$ cat config.mk
export PLATFORM = asap7
export DESIGN_NAME = spi_i2s_dma_req_flat
export DESIGN_NICKNAME = d
export VERILOG_FILES = /design/src/rtl/spi_i2s_dma_if.sv /design/src/rtl/spi_i2s_dma_req.sv /design/src/flat_wrapper.sv
export SDC_FILE = /design/constraint.sdc
export NUM_CORES = 1
export LEC_CHECK = 0
export ABC_AREA = 1
export BUFFER_PORTS_ARGS = -buffer_cell BUFx2_ASAP7_75t_R
export CAP_MARGIN = 20
export CORE_ASPECT_RATIO = 1.25
export CORE_MARGIN = 1
export CORE_UTILIZATION = 50
export CORNER = BC
export CTS_CLUSTER_DIAMETER = 50
export CTS_CLUSTER_SIZE = 8
export DETAILED_ROUTE_END_ITERATION = 16
export GPL_TIMING_DRIVEN = 1
export PLACE_DENSITY = 0.88
export SLEW_MARGIN = 15
export SYNTH_ARGS = -nofsm -noshare
export SYNTH_HDL_FRONTEND = slang
export SYNTH_SLANG_ARGS = --single-unit
$ cat constraint.sdc
# times in ps, capacitances in fF
create_clock -name pclk -period 450 [get_ports pclk]
set_input_delay 67.5 -clock pclk [delete_from_list [all_inputs] [get_ports pclk]]
set_output_delay 67.5 -clock pclk [all_outputs]
set_load 3 [all_outputs]
$ cat src/rtl/spi_i2s_dma_if.sv
// Signal bundle between the SPI/I2S data-register/FIFO side, the DMA engine and spi_i2s_dma_req.
// tx_state/rx_state expose each channel FSM (0 IDLE, 1 WAIT, 2 REQ, 3 BURST, 4 HOLD, 5 DONE).
interface spi_i2s_dma_if #(
  parameter int LEN_W = 16
);
  logic             tx_en;
  logic             rx_en;
  logic [3:0]       tx_burst;
  logic [3:0]       rx_burst;
  logic [LEN_W-1:0] tx_len;
  logic [LEN_W-1:0] rx_len;
  logic [3:0]       tx_fifo_space;
  logic [3:0]       rx_fifo_fill;
  logic             dr_wr;
  logic             dr_rd;
  logic             dma_tx_ack;
  logic             dma_rx_ack;
  logic             dma_tx_req;
  logic             dma_rx_req;
  logic             dma_tx_last;
  logic             dma_rx_last;
  logic             tx_done;
  logic             rx_done;
  logic [LEN_W-1:0] tx_remain;
  logic [LEN_W-1:0] rx_remain;
  logic [2:0]       tx_state;
  logic [2:0]       rx_state;

  // Handshake: dma_*_req stays high until the DMA engine returns a one-cycle dma_*_ack; req
  // drops on the edge that samples the ack, and the burst's beats then arrive as dr_wr/dr_rd strobes.
  modport slave (
    input  tx_en, rx_en, tx_burst, rx_burst, tx_len, rx_len, tx_fifo_space, rx_fifo_fill,
    input  dr_wr, dr_rd, dma_tx_ack, dma_rx_ack,
    output dma_tx_req, dma_rx_req, dma_tx_last, dma_rx_last, tx_done, rx_done,
    output tx_remain, rx_remain, tx_state, rx_state
  );

  modport master (
    output tx_en, rx_en, tx_burst, rx_burst, tx_len, rx_len, tx_fifo_space, rx_fifo_fill,
    output dr_wr, dr_rd, dma_tx_ack, dma_rx_ack,
    input  dma_tx_req, dma_rx_req, dma_tx_last, dma_rx_last, tx_done, rx_done,
    input  tx_remain, rx_remain, tx_state, rx_state
  );
endinterface

$ cat src/rtl/spi_i2s_dma_req.sv
// DMA request generator for the SPI/I2S peripheral: two identical burst-request channels.
// Define SPI_I2S_DMA_LEN_EN for length counting (last/remain/done); otherwise channels stream forever.
module spi_i2s_dma_chan #(
  parameter int LEN_W      = 16,
  parameter int FIFO_DEPTH = 8
) (
  input  logic             clk_i,
  input  logic             rst_i,
  input  logic             en_i,
  input  logic [3:0]       burst_i,
  input  logic [LEN_W-1:0] len_i,
  input  logic [3:0]       level_i,
  input  logic             strobe_i,
  input  logic             ack_i,
  output logic             req_o,
  output logic             last_o,
  output logic             done_o,
  output logic [LEN_W-1:0] remain_o,
  output logic [2:0]       state_o
);
  typedef enum logic [2:0] {
    S_IDLE  = 3'd0,
    S_WAIT  = 3'd1,
    S_REQ   = 3'd2,
    S_BURST = 3'd3,
    S_HOLD  = 3'd4,
    S_DONE  = 3'd5
  } state_e;

  localparam logic [4:0] DEPTH_C = 5'(FIFO_DEPTH);

  state_e     state_q;
  logic       en_q;
  logic [3:0] beat_q;
  logic       req_q;
  logic       last_q;
  logic       done_q;
  logic [3:0] burst_c;
  logic [3:0] eff;

  always_comb begin
    burst_c = burst_i;
    if (burst_i == 4'd0) begin
      burst_c = 4'd1;
    end else if ({1'b0, burst_i} > DEPTH_C) begin
      burst_c = DEPTH_C[3:0];
    end
  end

`ifdef SPI_I2S_DMA_LEN_EN
  logic [LEN_W-1:0] remain_q;
  logic             is_last;

  // The final burst shrinks to whatever is left of the transfer.
  assign eff      = (remain_q < LEN_W'(burst_c)) ? remain_q[3:0] : burst_c;
  assign is_last  = (remain_q <= LEN_W'(burst_c));
  assign remain_o = remain_q;
`else
  logic unused_len;

  assign eff        = burst_c;
  assign remain_o   = '0;
  assign unused_len = ^len_i;
`endif

  always_ff @(posedge clk_i or posedge rst_i) begin
    if (rst_i) begin
      state_q  <= S_IDLE;
      en_q     <= 1'b0;
      beat_q   <= 4'd0;
      req_q    <= 1'b0;
      last_q   <= 1'b0;
      done_q   <= 1'b0;
`ifdef SPI_I2S_DMA_LEN_EN
      remain_q <= '0;
`endif
    end else begin
      en_q   <= en_i;
      done_q <= 1'b0;
      if (!en_i) begin
        // Dropping the enable aborts from any state; remain keeps its value for software.
        state_q <= S_IDLE;
        req_q   <= 1'b0;
        last_q  <= 1'b0;
      end else begin
        case (state_q)
          S_IDLE: begin
            if (!en_q) begin
`ifdef SPI_I2S_DMA_LEN_EN
              remain_q <= len_i;
              if (len_i == '0) begin
                state_q <= S_DONE;
                done_q  <= 1'b1;
              end else begin
                state_q <= S_WAIT;
              end
`else
              state_q <= S_WAIT;
`endif
            end
          end
          S_WAIT: begin
            if (level_i >= eff) begin
              state_q <= S_REQ;
              req_q   <= 1'b1;
`ifdef SPI_I2S_DMA_LEN_EN
              last_q  <= is_last;
`endif
            end
          end
          S_REQ: begin
            if (ack_i) begin
              state_q <= S_BURST;
              beat_q  <= eff;
              req_q   <= 1'b0;
              last_q  <= 1'b0;
            end
          end
          S_BURST: begin
            if (strobe_i) begin
              beat_q <= beat_q - 4'd1;
`ifdef SPI_I2S_DMA_LEN_EN
              if (remain_q != '0) begin
                remain_q <= remain_q - LEN_W'(1);
              end
`endif
              if (beat_q == 4'd1) begin
                state_q <= S_HOLD;
              end
            end
          end
          S_HOLD: begin
            // One idle cycle lets the FIFO level reflect the finished burst.
`ifdef SPI_I2S_DMA_LEN_EN
            if (remain_q == '0) begin
              state_q <= S_DONE;
              done_q  <= 1'b1;
            end else begin
              state_q <= S_WAIT;
            end
`else
            state_q <= S_WAIT;
`endif
          end
          S_DONE: begin
            state_q <= S_IDLE;
          end
          default: begin
            state_q <= S_IDLE;
          end
        endcase
      end
    end
  end

  assign req_o   = req_q;
  assign last_o  = last_q;
  assign done_o  = done_q;
  assign state_o = state_q;
endmodule

module spi_i2s_dma_req #(
  parameter int LEN_W      = 16,
  parameter int FIFO_DEPTH = 8
) (
  input logic          pclk,
  input logic          rst,
  spi_i2s_dma_if.slave bus
);
  spi_i2s_dma_chan #(.LEN_W(LEN_W), .FIFO_DEPTH(FIFO_DEPTH)) u_tx (
    .clk_i    (pclk),
    .rst_i    (rst),
    .en_i     (bus.tx_en),
    .burst_i  (bus.tx_burst),
    .len_i    (bus.tx_len),
    .level_i  (bus.tx_fifo_space),
    .strobe_i (bus.dr_wr),
    .ack_i    (bus.dma_tx_ack),
    .req_o    (bus.dma_tx_req),
    .last_o   (bus.dma_tx_last),
    .done_o   (bus.tx_done),
    .remain_o (bus.tx_remain),
    .state_o  (bus.tx_state)
  );

  spi_i2s_dma_chan #(.LEN_W(LEN_W), .FIFO_DEPTH(FIFO_DEPTH)) u_rx (
    .clk_i    (pclk),
    .rst_i    (rst),
    .en_i     (bus.rx_en),
    .burst_i  (bus.rx_burst),
    .len_i    (bus.rx_len),
    .level_i  (bus.rx_fifo_fill),
    .strobe_i (bus.dr_rd),
    .ack_i    (bus.dma_rx_ack),
    .req_o    (bus.dma_rx_req),
    .last_o   (bus.dma_rx_last),
    .done_o   (bus.rx_done),
    .remain_o (bus.rx_remain),
    .state_o  (bus.rx_state)
  );
endmodule

$ cat src/flat_wrapper.sv
// flat-port wrapper written by rule: the top's interface ports become plain ports
module spi_i2s_dma_req_flat 
#(
  parameter int LEN_W      = 16,
  parameter int FIFO_DEPTH = 8
)
  (pclk, rst, bus_tx_en, bus_rx_en, bus_tx_burst, bus_rx_burst, bus_tx_len, bus_rx_len, bus_tx_fifo_space, bus_rx_fifo_fill, bus_dr_wr, bus_dr_rd, bus_dma_tx_ack, bus_dma_rx_ack, bus_dma_tx_req, bus_dma_rx_req, bus_dma_tx_last, bus_dma_rx_last, bus_tx_done, bus_rx_done, bus_tx_remain, bus_rx_remain, bus_tx_state, bus_rx_state);
  spi_i2s_dma_if #(.LEN_W(LEN_W)) bus_i ();
  input logic pclk;
  input logic rst;
  input wire logic [$bits(bus_i.tx_en)-1:0] bus_tx_en;
  input wire logic [$bits(bus_i.rx_en)-1:0] bus_rx_en;
  input wire logic [$bits(bus_i.tx_burst)-1:0] bus_tx_burst;
  input wire logic [$bits(bus_i.rx_burst)-1:0] bus_rx_burst;
  input wire logic [$bits(bus_i.tx_len)-1:0] bus_tx_len;
  input wire logic [$bits(bus_i.rx_len)-1:0] bus_rx_len;
  input wire logic [$bits(bus_i.tx_fifo_space)-1:0] bus_tx_fifo_space;
  input wire logic [$bits(bus_i.rx_fifo_fill)-1:0] bus_rx_fifo_fill;
  input wire logic [$bits(bus_i.dr_wr)-1:0] bus_dr_wr;
  input wire logic [$bits(bus_i.dr_rd)-1:0] bus_dr_rd;
  input wire logic [$bits(bus_i.dma_tx_ack)-1:0] bus_dma_tx_ack;
  input wire logic [$bits(bus_i.dma_rx_ack)-1:0] bus_dma_rx_ack;
  output wire logic [$bits(bus_i.dma_tx_req)-1:0] bus_dma_tx_req;
  output wire logic [$bits(bus_i.dma_rx_req)-1:0] bus_dma_rx_req;
  output wire logic [$bits(bus_i.dma_tx_last)-1:0] bus_dma_tx_last;
  output wire logic [$bits(bus_i.dma_rx_last)-1:0] bus_dma_rx_last;
  output wire logic [$bits(bus_i.tx_done)-1:0] bus_tx_done;
  output wire logic [$bits(bus_i.rx_done)-1:0] bus_rx_done;
  output wire logic [$bits(bus_i.tx_remain)-1:0] bus_tx_remain;
  output wire logic [$bits(bus_i.rx_remain)-1:0] bus_rx_remain;
  output wire logic [$bits(bus_i.tx_state)-1:0] bus_tx_state;
  output wire logic [$bits(bus_i.rx_state)-1:0] bus_rx_state;
  assign bus_i.tx_en = bus_tx_en;
  assign bus_i.rx_en = bus_rx_en;
  assign bus_i.tx_burst = bus_tx_burst;
  assign bus_i.rx_burst = bus_rx_burst;
  assign bus_i.tx_len = bus_tx_len;
  assign bus_i.rx_len = bus_rx_len;
  assign bus_i.tx_fifo_space = bus_tx_fifo_space;
  assign bus_i.rx_fifo_fill = bus_rx_fifo_fill;
  assign bus_i.dr_wr = bus_dr_wr;
  assign bus_i.dr_rd = bus_dr_rd;
  assign bus_i.dma_tx_ack = bus_dma_tx_ack;
  assign bus_i.dma_rx_ack = bus_dma_rx_ack;
  assign bus_dma_tx_req = bus_i.dma_tx_req;
  assign bus_dma_rx_req = bus_i.dma_rx_req;
  assign bus_dma_tx_last = bus_i.dma_tx_last;
  assign bus_dma_rx_last = bus_i.dma_rx_last;
  assign bus_tx_done = bus_i.tx_done;
  assign bus_rx_done = bus_i.rx_done;
  assign bus_tx_remain = bus_i.tx_remain;
  assign bus_rx_remain = bus_i.rx_remain;
  assign bus_tx_state = bus_i.tx_state;
  assign bus_rx_state = bus_i.rx_state;
  spi_i2s_dma_req #(.LEN_W(LEN_W), .FIFO_DEPTH(FIFO_DEPTH)) u_core (.pclk(pclk), .rst(rst), .bus(bus_i));
endmodule
==> results by group, run 1 <==
Status
  – Run status: completed

Synthesis
  – Yosys reg bits: 18
  – Mean post-synth cell area: 0.112 µm²
  – Synth area leader: DFFASRHQNx1
  – Seq/Total Area, Yosys: 25.4%
  – Gate Count Post-Synth: 240
  – Synth unique cells: 26
  – Top cells by area, synth: DFFASRHQNx1 (25%), OAI21x1 (12%), BUFx2 (10%), NAND2x1 (9.8%), NOR2x1 (9.4%)
  – Yosys top cell area share: 25.4%
  – Main synth FF type: DFFASRHQNx1
  – Yosys warns: 1
  – Area of the mapped netlist: 26.9 µm²
  – Asr flop ratio synth: 100%

Place
  – Placed cell area: 30.3 µm²
  – Port Buffers: 31
  – Dpl hpwl: 386 µm
  – Routability Congestion: 0.565

CTS
  – Quantity of gates resized following cts: 0
  – CTS buffer count: 3
  – Worst-path clk slew: 23 ps
  – Num Clock Sinks: 18
  – CTS H-tree depth: 1
  – CTS Buffer Depth: 2
  – Worst-Skew Late Latency: 33 ps
  – Clock Root Buffer: BUFx2
  – CTS Hold Bufs: 0
  – CTS tree: done
  – Setup bufs post-CTS: 0

Cells and area
  – Most frequent cells in the layout: TIELOx1 (36), BUFx2 (34), NAND2x1 (30)
  – Final Util: 58.5%
  – Final #Nets: 346
  – Fill count: 306
  – Storage element area: 6.82 µm²
  – Synthesis-to-finish area growth: 14.3%
  – Layout cell share with drive strength beyond 1: 21.5%
  – Multi-input gate area: 15.3 µm²
  – Commonest non-fill, non-tap cell in the layout: TIELOx1
  – Design Area, Final: 30.7 µm²
  – Diode count: 0

Power and ir drop
  – Pwr/cell area: 13300 nW/µm²
  – Final Power: 0.408 mW
  – Maximum VDD drop: 2.10 mV
  – Leakage: 14.3 nW

Worst setup path
  – Crit path kind: flip-flop to flip-flop
  – Worst R2R Path Depth: 7
  – Startpoint Class: flip-flop
  – Crit path cell chain: INVx5 > NOR2x2 > NAND2x2 > NOR2x2 > OR4x1 > NAND2x1 > OAI21x1
  – Worst Setup End Kind: flip-flop
  – Most frequent cell on the critical path: NOR2x2
  – Crit path DAT: 237 ps
  – CP max-delay cell: DFFASRHQNx1
  – FF-to-FF Start: u_core.u_tx.state_o[2]
  – CP Max Fanout: 9
  – Reg2Reg Setup Slack: 240 ps
  – CP peak stage delay: 63 ps
  – Req. time, crit path: 478 ps
  – Worst Setup SP: u_core.u_tx.state_o[2]
  – RR Endpoint: u_core.u_tx.beat_q[3]

GRT
  – All-layer global routing usage: 6.51%
  – Gr ovfl total: 0
  – Vias in the first global route: 1890
  – Largest net degree at the start of global routing: 19
  – First-pass GRT wire length: 761 µm

Timing
  – Worst-margin pin slew: 111 ps
  – # setup viols final: 0
  – Worst-case clock skew: 2.65 ps
  – Min Tclk post-route: 210 ps
  – Slew headroom: 65.4%
  – Fin crit share: 46.6%
  – Fin. Hold Viols: 0
  – RSZ-0062 raised after global routing: false
  – Max Slew Vio Count: 0
  – Total negative slack: 0 ps
  – Max Clock Freq: 4770 MHz

Flow run
  – Max-cap violation count: 0

Hold path
  – Worst Hold Class: input pin to flip-flop
  – Hold_sp: bus_rx_en
  – Hold EP: u_core.u_rx.en_q
  – Hold path cells: 1

Detailed routing
  – Initial DRC count: 6
  – DRC Markers: 0
  – Final wirelength: 444 µm
  – Via count: 1874
  – Final ANT Viol Nets: 0
  – Vias/cell: 5.37
  – First-pass detailed-route iteration total: 2
  – Drt wl/cell: 1.27 µm

Floorplan
  – Io pins: 100
  – Die width: 8.56 µm
  – Die Footprint: 87.2 µm²
  – Core ar.: 52.5 µm²
  – Number of cell rows: 30
  – Starting Density: 51.2%
  – Die height: 10.2 µm
==> per-layer routing <==
| layer | vias up | wire length (µm) | GRT usage [%] |
|---|---|---|---|
| M4 | 36 | 34 | 1.76 |
| M5 | 0 | 28 | 2.77 |
| M2 | 954 | 153 | 12.4 |
| M7 | - | 0 | 0 |
| M6 | 0 | 0 | 0 |
| M3 | 116 | 226 | 14.6 |
| M1 | 768 | - | - |
==> power breakdown <==
part	total, mW	leakage (nW)	internal, mW	switching [mW]
combinational	0.256	12.0	0.105	0.151
clock	0.0374	0.283	0.0190	0.0184
sequential	0.115	2.03	0.0860	0.0286
total	0.408	14.3	0.210	0.198
==> final cells by class <==
type,instances,area share [%]
Multi-Input combinational cell,147,50.0
Tie cell,54,7.70
Clock buffer,4,1.28
Sequential cell,18,22.2
Timing Repair Buffer,31,7.36
Inverter,35,5.75
Tap cell,60,5.70
==> logic make-up (layout without fill, tap and decap cells) <==
family                 after synthesis  after routing  share of synthesized area [%]
AND/OR/NAND/NOR                     86             86                           30.8
buffers and inverters               73             70                           17.2
AO/OA/AOI/OAI                       57             57                           23.9
flip-flops                          18             18                           25.4
XOR/XNOR                             4              4                           2.39
other                                2             54                          0.326
==> Yosys cell counts, types with 4 or more instances <==
cell type	count
AND2x2	4
AND3x1	10
AO21x1	8
AOI21x1	12
BUFx2	37
DFFASRHQNx1	18
INVx1	28
INVx2	5
NAND2x1	30
NAND3x1	6
NOR2x1	29
OA21x2	6
OAI21x1	27
XOR2x2	4
==> worst max path at each step <==
stage | depth (start not counted) | slack, ps | endpoint
floorplan | 8 | 252 | u_core.u_rx.state_o[1]
global placement | 10 | 233 | u_core.u_tx.state_o[1]
detailed placement | 10 | 232 | u_core.u_tx.state_o[1]
CTS | 7 | 241 | u_core.u_tx.beat_q[3]
global route | 7 | 234 | u_core.u_tx.beat_q[3]
finish | 7 | 240 | u_core.u_tx.beat_q[3]
==> worst max-delay path, delay by kind of cell (launching register included) <==
family	cells	cell delay, ps
compound gates	1	11
buf+inv	1	11
simple gates	5	116
flops	1	63
==> state kept, by name, indices dropped and copies added, names as in the netlist <==
name and flops:
u_core.u_tx.req_o 1, u_core.u_rx.beat_q 4, u_core.u_rx.req_o 1, u_core.u_tx.state_o 3
u_core.u_rx.state_o 3, u_core.u_tx.en_q 1, u_core.u_tx.beat_q 4, u_core.u_rx.en_q 1
==> stage by stage <==
step                hold WS (ps)  setup slack, ps  cells
detailed placement          48.8              232    345
floorplan                   50.1              252    292
global placement            48.2              233    345
global route                35.7              234    349
finish                      37.3              240    349
CTS                         36.8              241    349
No activity file was read; power rests on OpenSTA's default activity.
==> run 2, diff against run 1 <==
--- a/config.mk
+++ b/config.mk
@@ -10,13 +10,13 @@
 export CAP_MARGIN = 20
 export CORE_ASPECT_RATIO = 1.25
 export CORE_MARGIN = 1
-export CORE_UTILIZATION = 50
+export CORE_UTILIZATION = 49
 export CORNER = BC
 export CTS_CLUSTER_DIAMETER = 50
 export CTS_CLUSTER_SIZE = 8
 export DETAILED_ROUTE_END_ITERATION = 16
 export GPL_TIMING_DRIVEN = 1
-export PLACE_DENSITY = 0.88
+export PLACE_DENSITY = 0.87
 export SLEW_MARGIN = 15
 export SYNTH_ARGS = -nofsm -noshare
 export SYNTH_HDL_FRONTEND = slang
==> constraint.sdc (replaced) <==
# times in ps, capacitances in fF
create_clock -name pclk -period 210 [get_ports pclk]
set_input_delay 31.5 -clock pclk [delete_from_list [all_inputs] [get_ports pclk]]
set_output_delay 31.5 -clock pclk [all_outputs]
set_load 3 [all_outputs]
==> run 2 against run 1 <==
Effect of this change:
- combinational power is 120% higher
- utilization is 0.33 points lower
- via count is 3.0% higher
- cell area is 1.1% higher
- maximum frequency is 8.1% higher
- largest cell class unchanged
- final cell count is 1.1% higher
- wire length is 1.6% higher
- register-to-register slack worse by 220 ps
- critical endpoint unchanged
- die area is 1.6% higher
- worst setup slack worse by 220 ps
==> results by group, run 2 (synthesis gave the netlist of run 1 again) <==
GRT
  – Vias in the first global route: 1996 (+5.6%)
  – All-layer global routing usage: 6.56% (+0.046 points)
  – Gr ovfl total: 0 (unchanged)
  – Largest net degree at the start of global routing: 19 (unchanged)
  – First-pass GRT wire length: 796 µm (+4.6%)

Detailed routing
  – First-pass detailed-route iteration total: 3 (+1)
  – Vias/cell: 5.47 (+1.8%)
  – Final wirelength: 451 µm (+1.6%)
  – Initial DRC count: 11 (+5)
  – Final ANT Viol Nets: 0 (unchanged)
  – Drt wl/cell: 1.28 µm (+0.43%)
  – Via count: 1930 (+3.0%)
  – WL M2: 159 µm (+3.9%)
  – M3 wire len: 233 µm (+3.1%)
  – WL M4: 38 µm (+12%)
  – DRC Markers: 0 (unchanged)

Floorplan
  – Die width: 8.62 µm (+0.77%)
  – Number of cell rows: 30 (unchanged)
  – Die height: 10.3 µm (+0.80%)
  – Starting Density: 50.3% (-0.84 points)
  – Die Footprint: 88.6 µm² (+1.6%)
  – Core ar.: 53.4 µm² (+1.7%)
  – Io pins: 100 (unchanged)

Cells and area
  – Finished Layout Cells: 353 (+1.1%)
  – Final #Nets: 350 (+1.2%)
  – Layout cell share with drive strength beyond 1: 22.5% (+1.1 points)
  – Storage element area: 6.82 µm² (unchanged)
  – Multi-input gate area: 15.3 µm² (unchanged)
  – Synthesis-to-finish area growth: 15.5%
  – Largest registers: u_core.u_rx.beat_q (4), u_core.u_tx.beat_q (4)
  – Fill count: 308 (+0.65%)
  – Most frequent cells in the layout: TIELOx1 (36), BUFx2 (35), NAND2x1 (30)
  – Diode count: 0 (unchanged)
  – Commonest non-fill, non-tap cell in the layout: TIELOx1

Power and ir drop
  – Leakage: 14.7 nW (+2.7%)
  – Share of power burned in registers: 27.8% (-0.3 points)
  – Sw frac: 48.5% (-0.089 points)
  – Comb pwr share: 62.9% (+0.2 points)
  – Clock power share: 9.2% (about the same)
  – Pwr/cell area: 28300 nW/µm² (+110%)
  – Internal power: 0.453 mW (+120%)
  – Switching pwr: 0.426 mW (+120%)
  – Maximum VDD drop: 4.32 mV (+110%)

Timing
  – Fin worst setup slack: 16.0 ps (-224 ps)
  – Fin crit share: 92.4% (+46 points)
  – Worst-margin pin slew: 108 ps (-2.21 ps)
  – Worst-case clock skew: 2.52 ps (-0.131 ps)
  – RSZ-0062 raised after global routing: false
  – Slew headroom: 66.1% (+0.69 points)
  – Hold_ws: 0.982 ps (-36.3 ps)
  – Max Slew Vio Count: 0 (unchanged)
  – Total negative slack: 0 ps (unchanged)
  – Min Tclk post-route: 194 ps (-15.6 ps)
  – # setup viols final: 0 (unchanged)
  – Max Clock Freq: 5150 MHz (+8.1%)
  – Fin. Hold Viols: 0 (unchanged)

CTS
  – Clock Root Buffer: BUFx2
  – Worst-path clk slew: 23 ps (about the same)
  – Worst-Skew Late Latency: 33 ps (about the same)
  – CTS Hold Bufs: 0 (unchanged)
  – Quantity of gates resized following cts: 0 (unchanged)
  – Setup bufs post-CTS: 0 (unchanged)
  – CTS Buffer Depth: 2 (unchanged)
  – CTS tree: done
  – CTS H-tree depth: 1 (unchanged)
  – Num Clock Sinks: 18 (unchanged)
  – CTS buffer count: 3 (unchanged)

Worst setup path
  – Worst R2R Path Depth: 7 (unchanged)
  – CP peak stage delay: 63 ps (about the same)
  – Crit path kind: flip-flop to flip-flop
  – CP Max Fanout: 8 (-1)
  – CP max-delay cell: DFFASRHQNx1
  – Crit path cell chain: INVx5 > NOR2x2 > NAND2x2 > NOR2x2 > OR4x1 > NAND2x1 > OAI21x1
  – Most frequent cell on the critical path: NOR2x2
  – Req. time, crit path: 238 ps (-239 ps)
  – Worst Setup End Kind: flip-flop
  – Crit path DAT: 222 ps (-15 ps)
  – Startpoint Class: flip-flop

Flow run
  – Max-cap violation count: 0 (unchanged)

Place
  – Routability Congestion: 0.577 (+2.1%)
  – Cells after DPL: 348 (+0.87%)
  – Dpl hpwl: 394 µm (+1.9%)
  – Setup WS pre-CTS: 20.4 ps (-212 ps)
  – Port Buffers: 31 (unchanged)

Hold path
  – Hold path cells: 1 (unchanged)
  – Worst Hold Class: input pin to flip-flop

Status
  – Run status: completed
## run 2: final timing paths
path,startpoint,slack [ps],end
worst max register to register,u_core.u_tx.state_o[2],16,u_core.u_tx.beat_q[3]
min in group asynchronous,rst,20,u_core.u_tx.beat_q[0]
max in group asynchronous,rst,171,u_core.u_tx.req_o
worst min-delay path,bus_rx_en,1,u_core.u_rx.en_q
worst max-delay path,u_core.u_tx.state_o[2],16,u_core.u_tx.beat_q[3]
worst min register to register,u_core.u_rx.req_o,49,u_core.u_rx.req_o
## run 2: worst max-delay path, delay by kind of cell (launching register included)
kind,cells,cell delay [ps]
buffers and inverters,1,11
AO/OA/AOI/OAI,1,10
flip-flops,1,63
AND/OR/NAND/NOR,5,101
## run 2: final cells by class
cell class | instances | share of cell area, %
Sequential cell | 18 | 22.0
Tap cell | 60 | 5.64
Inverter | 35 | 5.69
Multi-Input combinational cell | 147 | 49.4
Clock buffer | 4 | 1.27
Tie cell | 54 | 7.61
Timing Repair Buffer | 35 | 8.36
## run 2: power groups by stage
stage	Combinational [mW]	Clock (mW)	Sequential, mW
finish	0.553	0.0810	0.245
global route	0.581	0.0846	0.249
CTS	0.555	0.0816	0.245
detailed placement	0.553	0	0.249
global placement	0.548	0	0.248
floorplan	0.496	0	0.244
## run 2: metrics by stage
stage / area [µm²] / total power [mW] / util, %
floorplan: 29.1 / 0.739 / -
global placement: 30.6 / 0.795 / 57.3
detailed placement: 30.6 / 0.802 / 57.3
CTS: 31.0 / 0.881 / 58.0
global route: 31.0 / 0.915 / 58.1
finish: 31.0 / 0.879 / 58.1
## run 2: layer usage
layer / vias to the layer above / global-route usage (%) / part of all wire, %
M1: 776 / - / -
M3: 109 / 14.0 / 52
M7: - / 0 / 0
M2: 1015 / 13.4 / 35
M4: 30 / 1.69 / 8.4
M6: 0 / 0 / 0
M5: 0 / 2.68 / 4.4
==> run 3, diff against run 2 <==
--- a/config.mk
+++ b/config.mk
@@ -13,10 +13,11 @@
 export CORE_UTILIZATION = 49
 export CORNER = BC
 export CTS_CLUSTER_DIAMETER = 50
-export CTS_CLUSTER_SIZE = 8
+export CTS_CLUSTER_SIZE = 10
 export DETAILED_ROUTE_END_ITERATION = 16
 export GPL_TIMING_DRIVEN = 1
 export PLACE_DENSITY = 0.87
+export RECOVER_POWER = 100
 export SLEW_MARGIN = 15
 export SYNTH_ARGS = -nofsm -noshare
 export SYNTH_HDL_FRONTEND = slang
==> constraint.sdc (replaced) <==
# times in ps, capacitances in fF
create_clock -name pclk -period 210 [get_ports pclk]
set_input_delay 31.5 -clock pclk [delete_from_list [all_inputs] [get_ports pclk]]
set_output_delay 31.5 -clock pclk [all_outputs]
set_load 5 [all_outputs]
==> run 3 against run 2 <==
Effect of this change:
- sequential share of layout area rose by 0.093 points
- critical path depth fell by 1
- total power rose by 2.4%
- maximum frequency fell by 2.1%
- combinational power rose by 4.3%
- cell area fell by 0.42%
- hold slack barely moved
- via count rose by 0.67%
- global-route usage did not move
- final cell count did not move
- utilization fell by 0.25 points
- critical path type unchanged
- largest cell class unchanged
==> results by group, run 3 (synthesis gave the netlist of run 1 again) <==
Place
  – Dpl hpwl: 394 µm (unchanged)
  – Routability Congestion: 0.577 (unchanged)
  – Cells after DPL: 348 (unchanged)
  – Placed cell area: 30.6 µm² (unchanged)
  – Port Buffers: 31 (unchanged)

Cells and area
  – Largest registers: u_core.u_rx.beat_q (4), u_core.u_tx.beat_q (4)
  – Commonest non-fill, non-tap cell in the layout: BUFx2
  – Final Util: 57.9% (-0.25 points)
  – Fill count: 311 (+0.97%)
  – Most frequent cells in the layout: BUFx2 (37), TIELOx1 (36), INVx1 (31), NAND2x1 (31), NOR2x1 (29)
  – Final #Nets: 350 (unchanged)
  – Layout cell share with drive strength beyond 1: 21.2% (-1.4 points)
  – Design Area, Final: 30.9 µm² (-0.42%)
  – Finished Layout Cells: 353 (unchanged)
  – Synthesis-to-finish area growth: 15.0%
  – Diode count: 0 (unchanged)

CTS
  – Num Clock Sinks: 18 (unchanged)
  – Worst-path clk slew: 23 ps (about the same)
  – CTS tree: done
  – Clock Root Buffer: BUFx2
  – Worst-Skew Late Latency: 33 ps (about the same)
  – CTS H-tree depth: 1 (unchanged)
  – CTS buffer count: 3 (unchanged)
  – CTS Buffer Depth: 2 (unchanged)
  – Quantity of gates resized following cts: 0 (unchanged)

Timing
  – Max Clock Freq: 5040 MHz (-2.1%)
  – Worst-margin pin slew: 108 ps (-0.0488 ps)
  – Total negative slack: 0 ps (unchanged)
  – Max Slew Vio Count: 0 (unchanged)
  – Slew headroom: 66.1% (about the same)
  – # setup viols final: 0 (unchanged)
  – Min Tclk post-route: 198 ps (+4.19 ps)
  – Fin crit share: 94.4% (+2.0 points)
  – Worst-case clock skew: 2.52 ps (+0.000780 ps)
  – Fin. Hold Viols: 0 (unchanged)
  – RSZ-0062 raised after global routing: false

Detailed routing
  – Initial DRC count: 16 (+5)
  – Final ANT Viol Nets: 0 (unchanged)
  – DRC Markers: 0 (unchanged)
  – Via count: 1943 (+0.67%)
  – First-pass detailed-route iteration total: 3 (unchanged)
  – Final wirelength: 453 µm (+0.44%)
  – Drt wl/cell: 1.28 µm (+0.44%)
  – Vias/cell: 5.50 (+0.67%)

Floorplan
  – Starting Density: 50.3% (unchanged)
  – Die width: 8.62 µm (unchanged)
  – Die Footprint: 88.6 µm² (unchanged)
  – Die height: 10.3 µm (unchanged)
  – Io pins: 100 (unchanged)
  – Number of cell rows: 30 (unchanged)
  – Core ar.: 53.4 µm² (unchanged)

GRT
  – All-layer global routing usage: 6.56% (unchanged)
  – Gr ovfl total: 0 (unchanged)
  – First-pass GRT wire length: 796 µm (unchanged)
  – Vias in the first global route: 1996 (unchanged)
  – Largest net degree at the start of global routing: 19 (unchanged)

Worst setup path
  – Worst Setup End Kind: flip-flop
  – Req. time, crit path: 230 ps (-8 ps)
  – CP Max Fanout: 8 (unchanged)
  – Crit path kind: flip-flop to flip-flop
  – Crit path DAT: 219 ps (-3 ps)
  – Startpoint Class: flip-flop

Power and ir drop
  – Maximum VDD drop: 4.34 mV (+0.53%)
  – Leakage: 14.5 nW (-1.4%)
  – Pwr/cell area: 29100 nW/µm² (+2.8%)

Hold path
  – Worst Hold Class: input pin to flip-flop

Status
  – Run status: completed

Flow run
  – Max-cap violation count: 0 (unchanged)
run 3: changes by cell type in the layout (fill, tap and decap cells not counted):
cell and change:
INVx1 +3, INVx2 -3, BUFx2 +2, BUFx3 -2, NAND2x1 +1, NAND2x2 -1
run 3: final cells by class:
| class | count | area [µm²] | area share (%) |
|---|---|---|---|
| multi-input combinational | 147 | 15.3 | 49.5 |
| sequential | 18 | 6.82 | 22.1 |
| timing repair buffer | 35 | 2.57 | 8.31 |
| tie | 54 | 2.36 | 7.65 |
| tap | 60 | 1.75 | 5.66 |
| inverter | 35 | 1.72 | 5.57 |
| clock buffer | 4 | 0.394 | 1.27 |
run 3: per-layer routing:
layer | vias to the layer above | track usage (%) | routed length (µm)
M7 | - | 0 | 0
M6 | 0 | 0 | 0
M5 | 0 | 2.68 | 20
M4 | 30 | 1.69 | 37
M3 | 113 | 14.0 | 235
M2 | 1024 | 13.4 | 159
M1 | 776 | - | -
run 3: stage by stage:
stage	hold slack (ps)	power, mW	worst slack [ps]
2_1_floorplan	21.5	0.766	22.8
3_3_place_gp	39.6	0.822	20.9
3_5_place_dp	39.6	0.828	20.4
4_1_cts	0.795	0.908	16.8
5_1_grt	0.0850	0.935	5.65
6_report	0.981	0.900	11.8
run 3: final timing paths:
path                                        startpoint                     to  slack, ps  depth (start not counted)
min in group asynchronous                          rst  u_core.u_tx.beat_q[0]         20                          2
worst min-delay path                         bus_rx_en       u_core.u_rx.en_q          1                          1
max in group asynchronous                          rst      u_core.u_tx.req_o        171                          2
worst max-delay path            u_core.u_rx.state_o[1]  u_core.u_rx.beat_q[1]         12                          6
worst max register to register  u_core.u_rx.state_o[1]  u_core.u_rx.beat_q[1]         12                          6
worst min register to register       u_core.u_rx.req_o      u_core.u_rx.req_o         49                          3
run 3: where the power goes:
group	switching (mW)	internal [mW]
logic	0.350	0.226
registers	0.0583	0.184
clock network	0.0403	0.0407
total	0.449	0.451
run 3: worst max-delay path: stages, from the launching register on:
cell and delay [ps]:
DFFASRHQNx1 45, INVx1 31, AND3x1 39, AO21x1 23, NAND2x2 16, AO21x1 20
OAI21x1 9
run 3: repair_timing:
action	CTS	global route
hold buffers	0	1
endpoints found under the setup margin	0	0
setup buffers	0	0
hold endpoints to repair	0	1
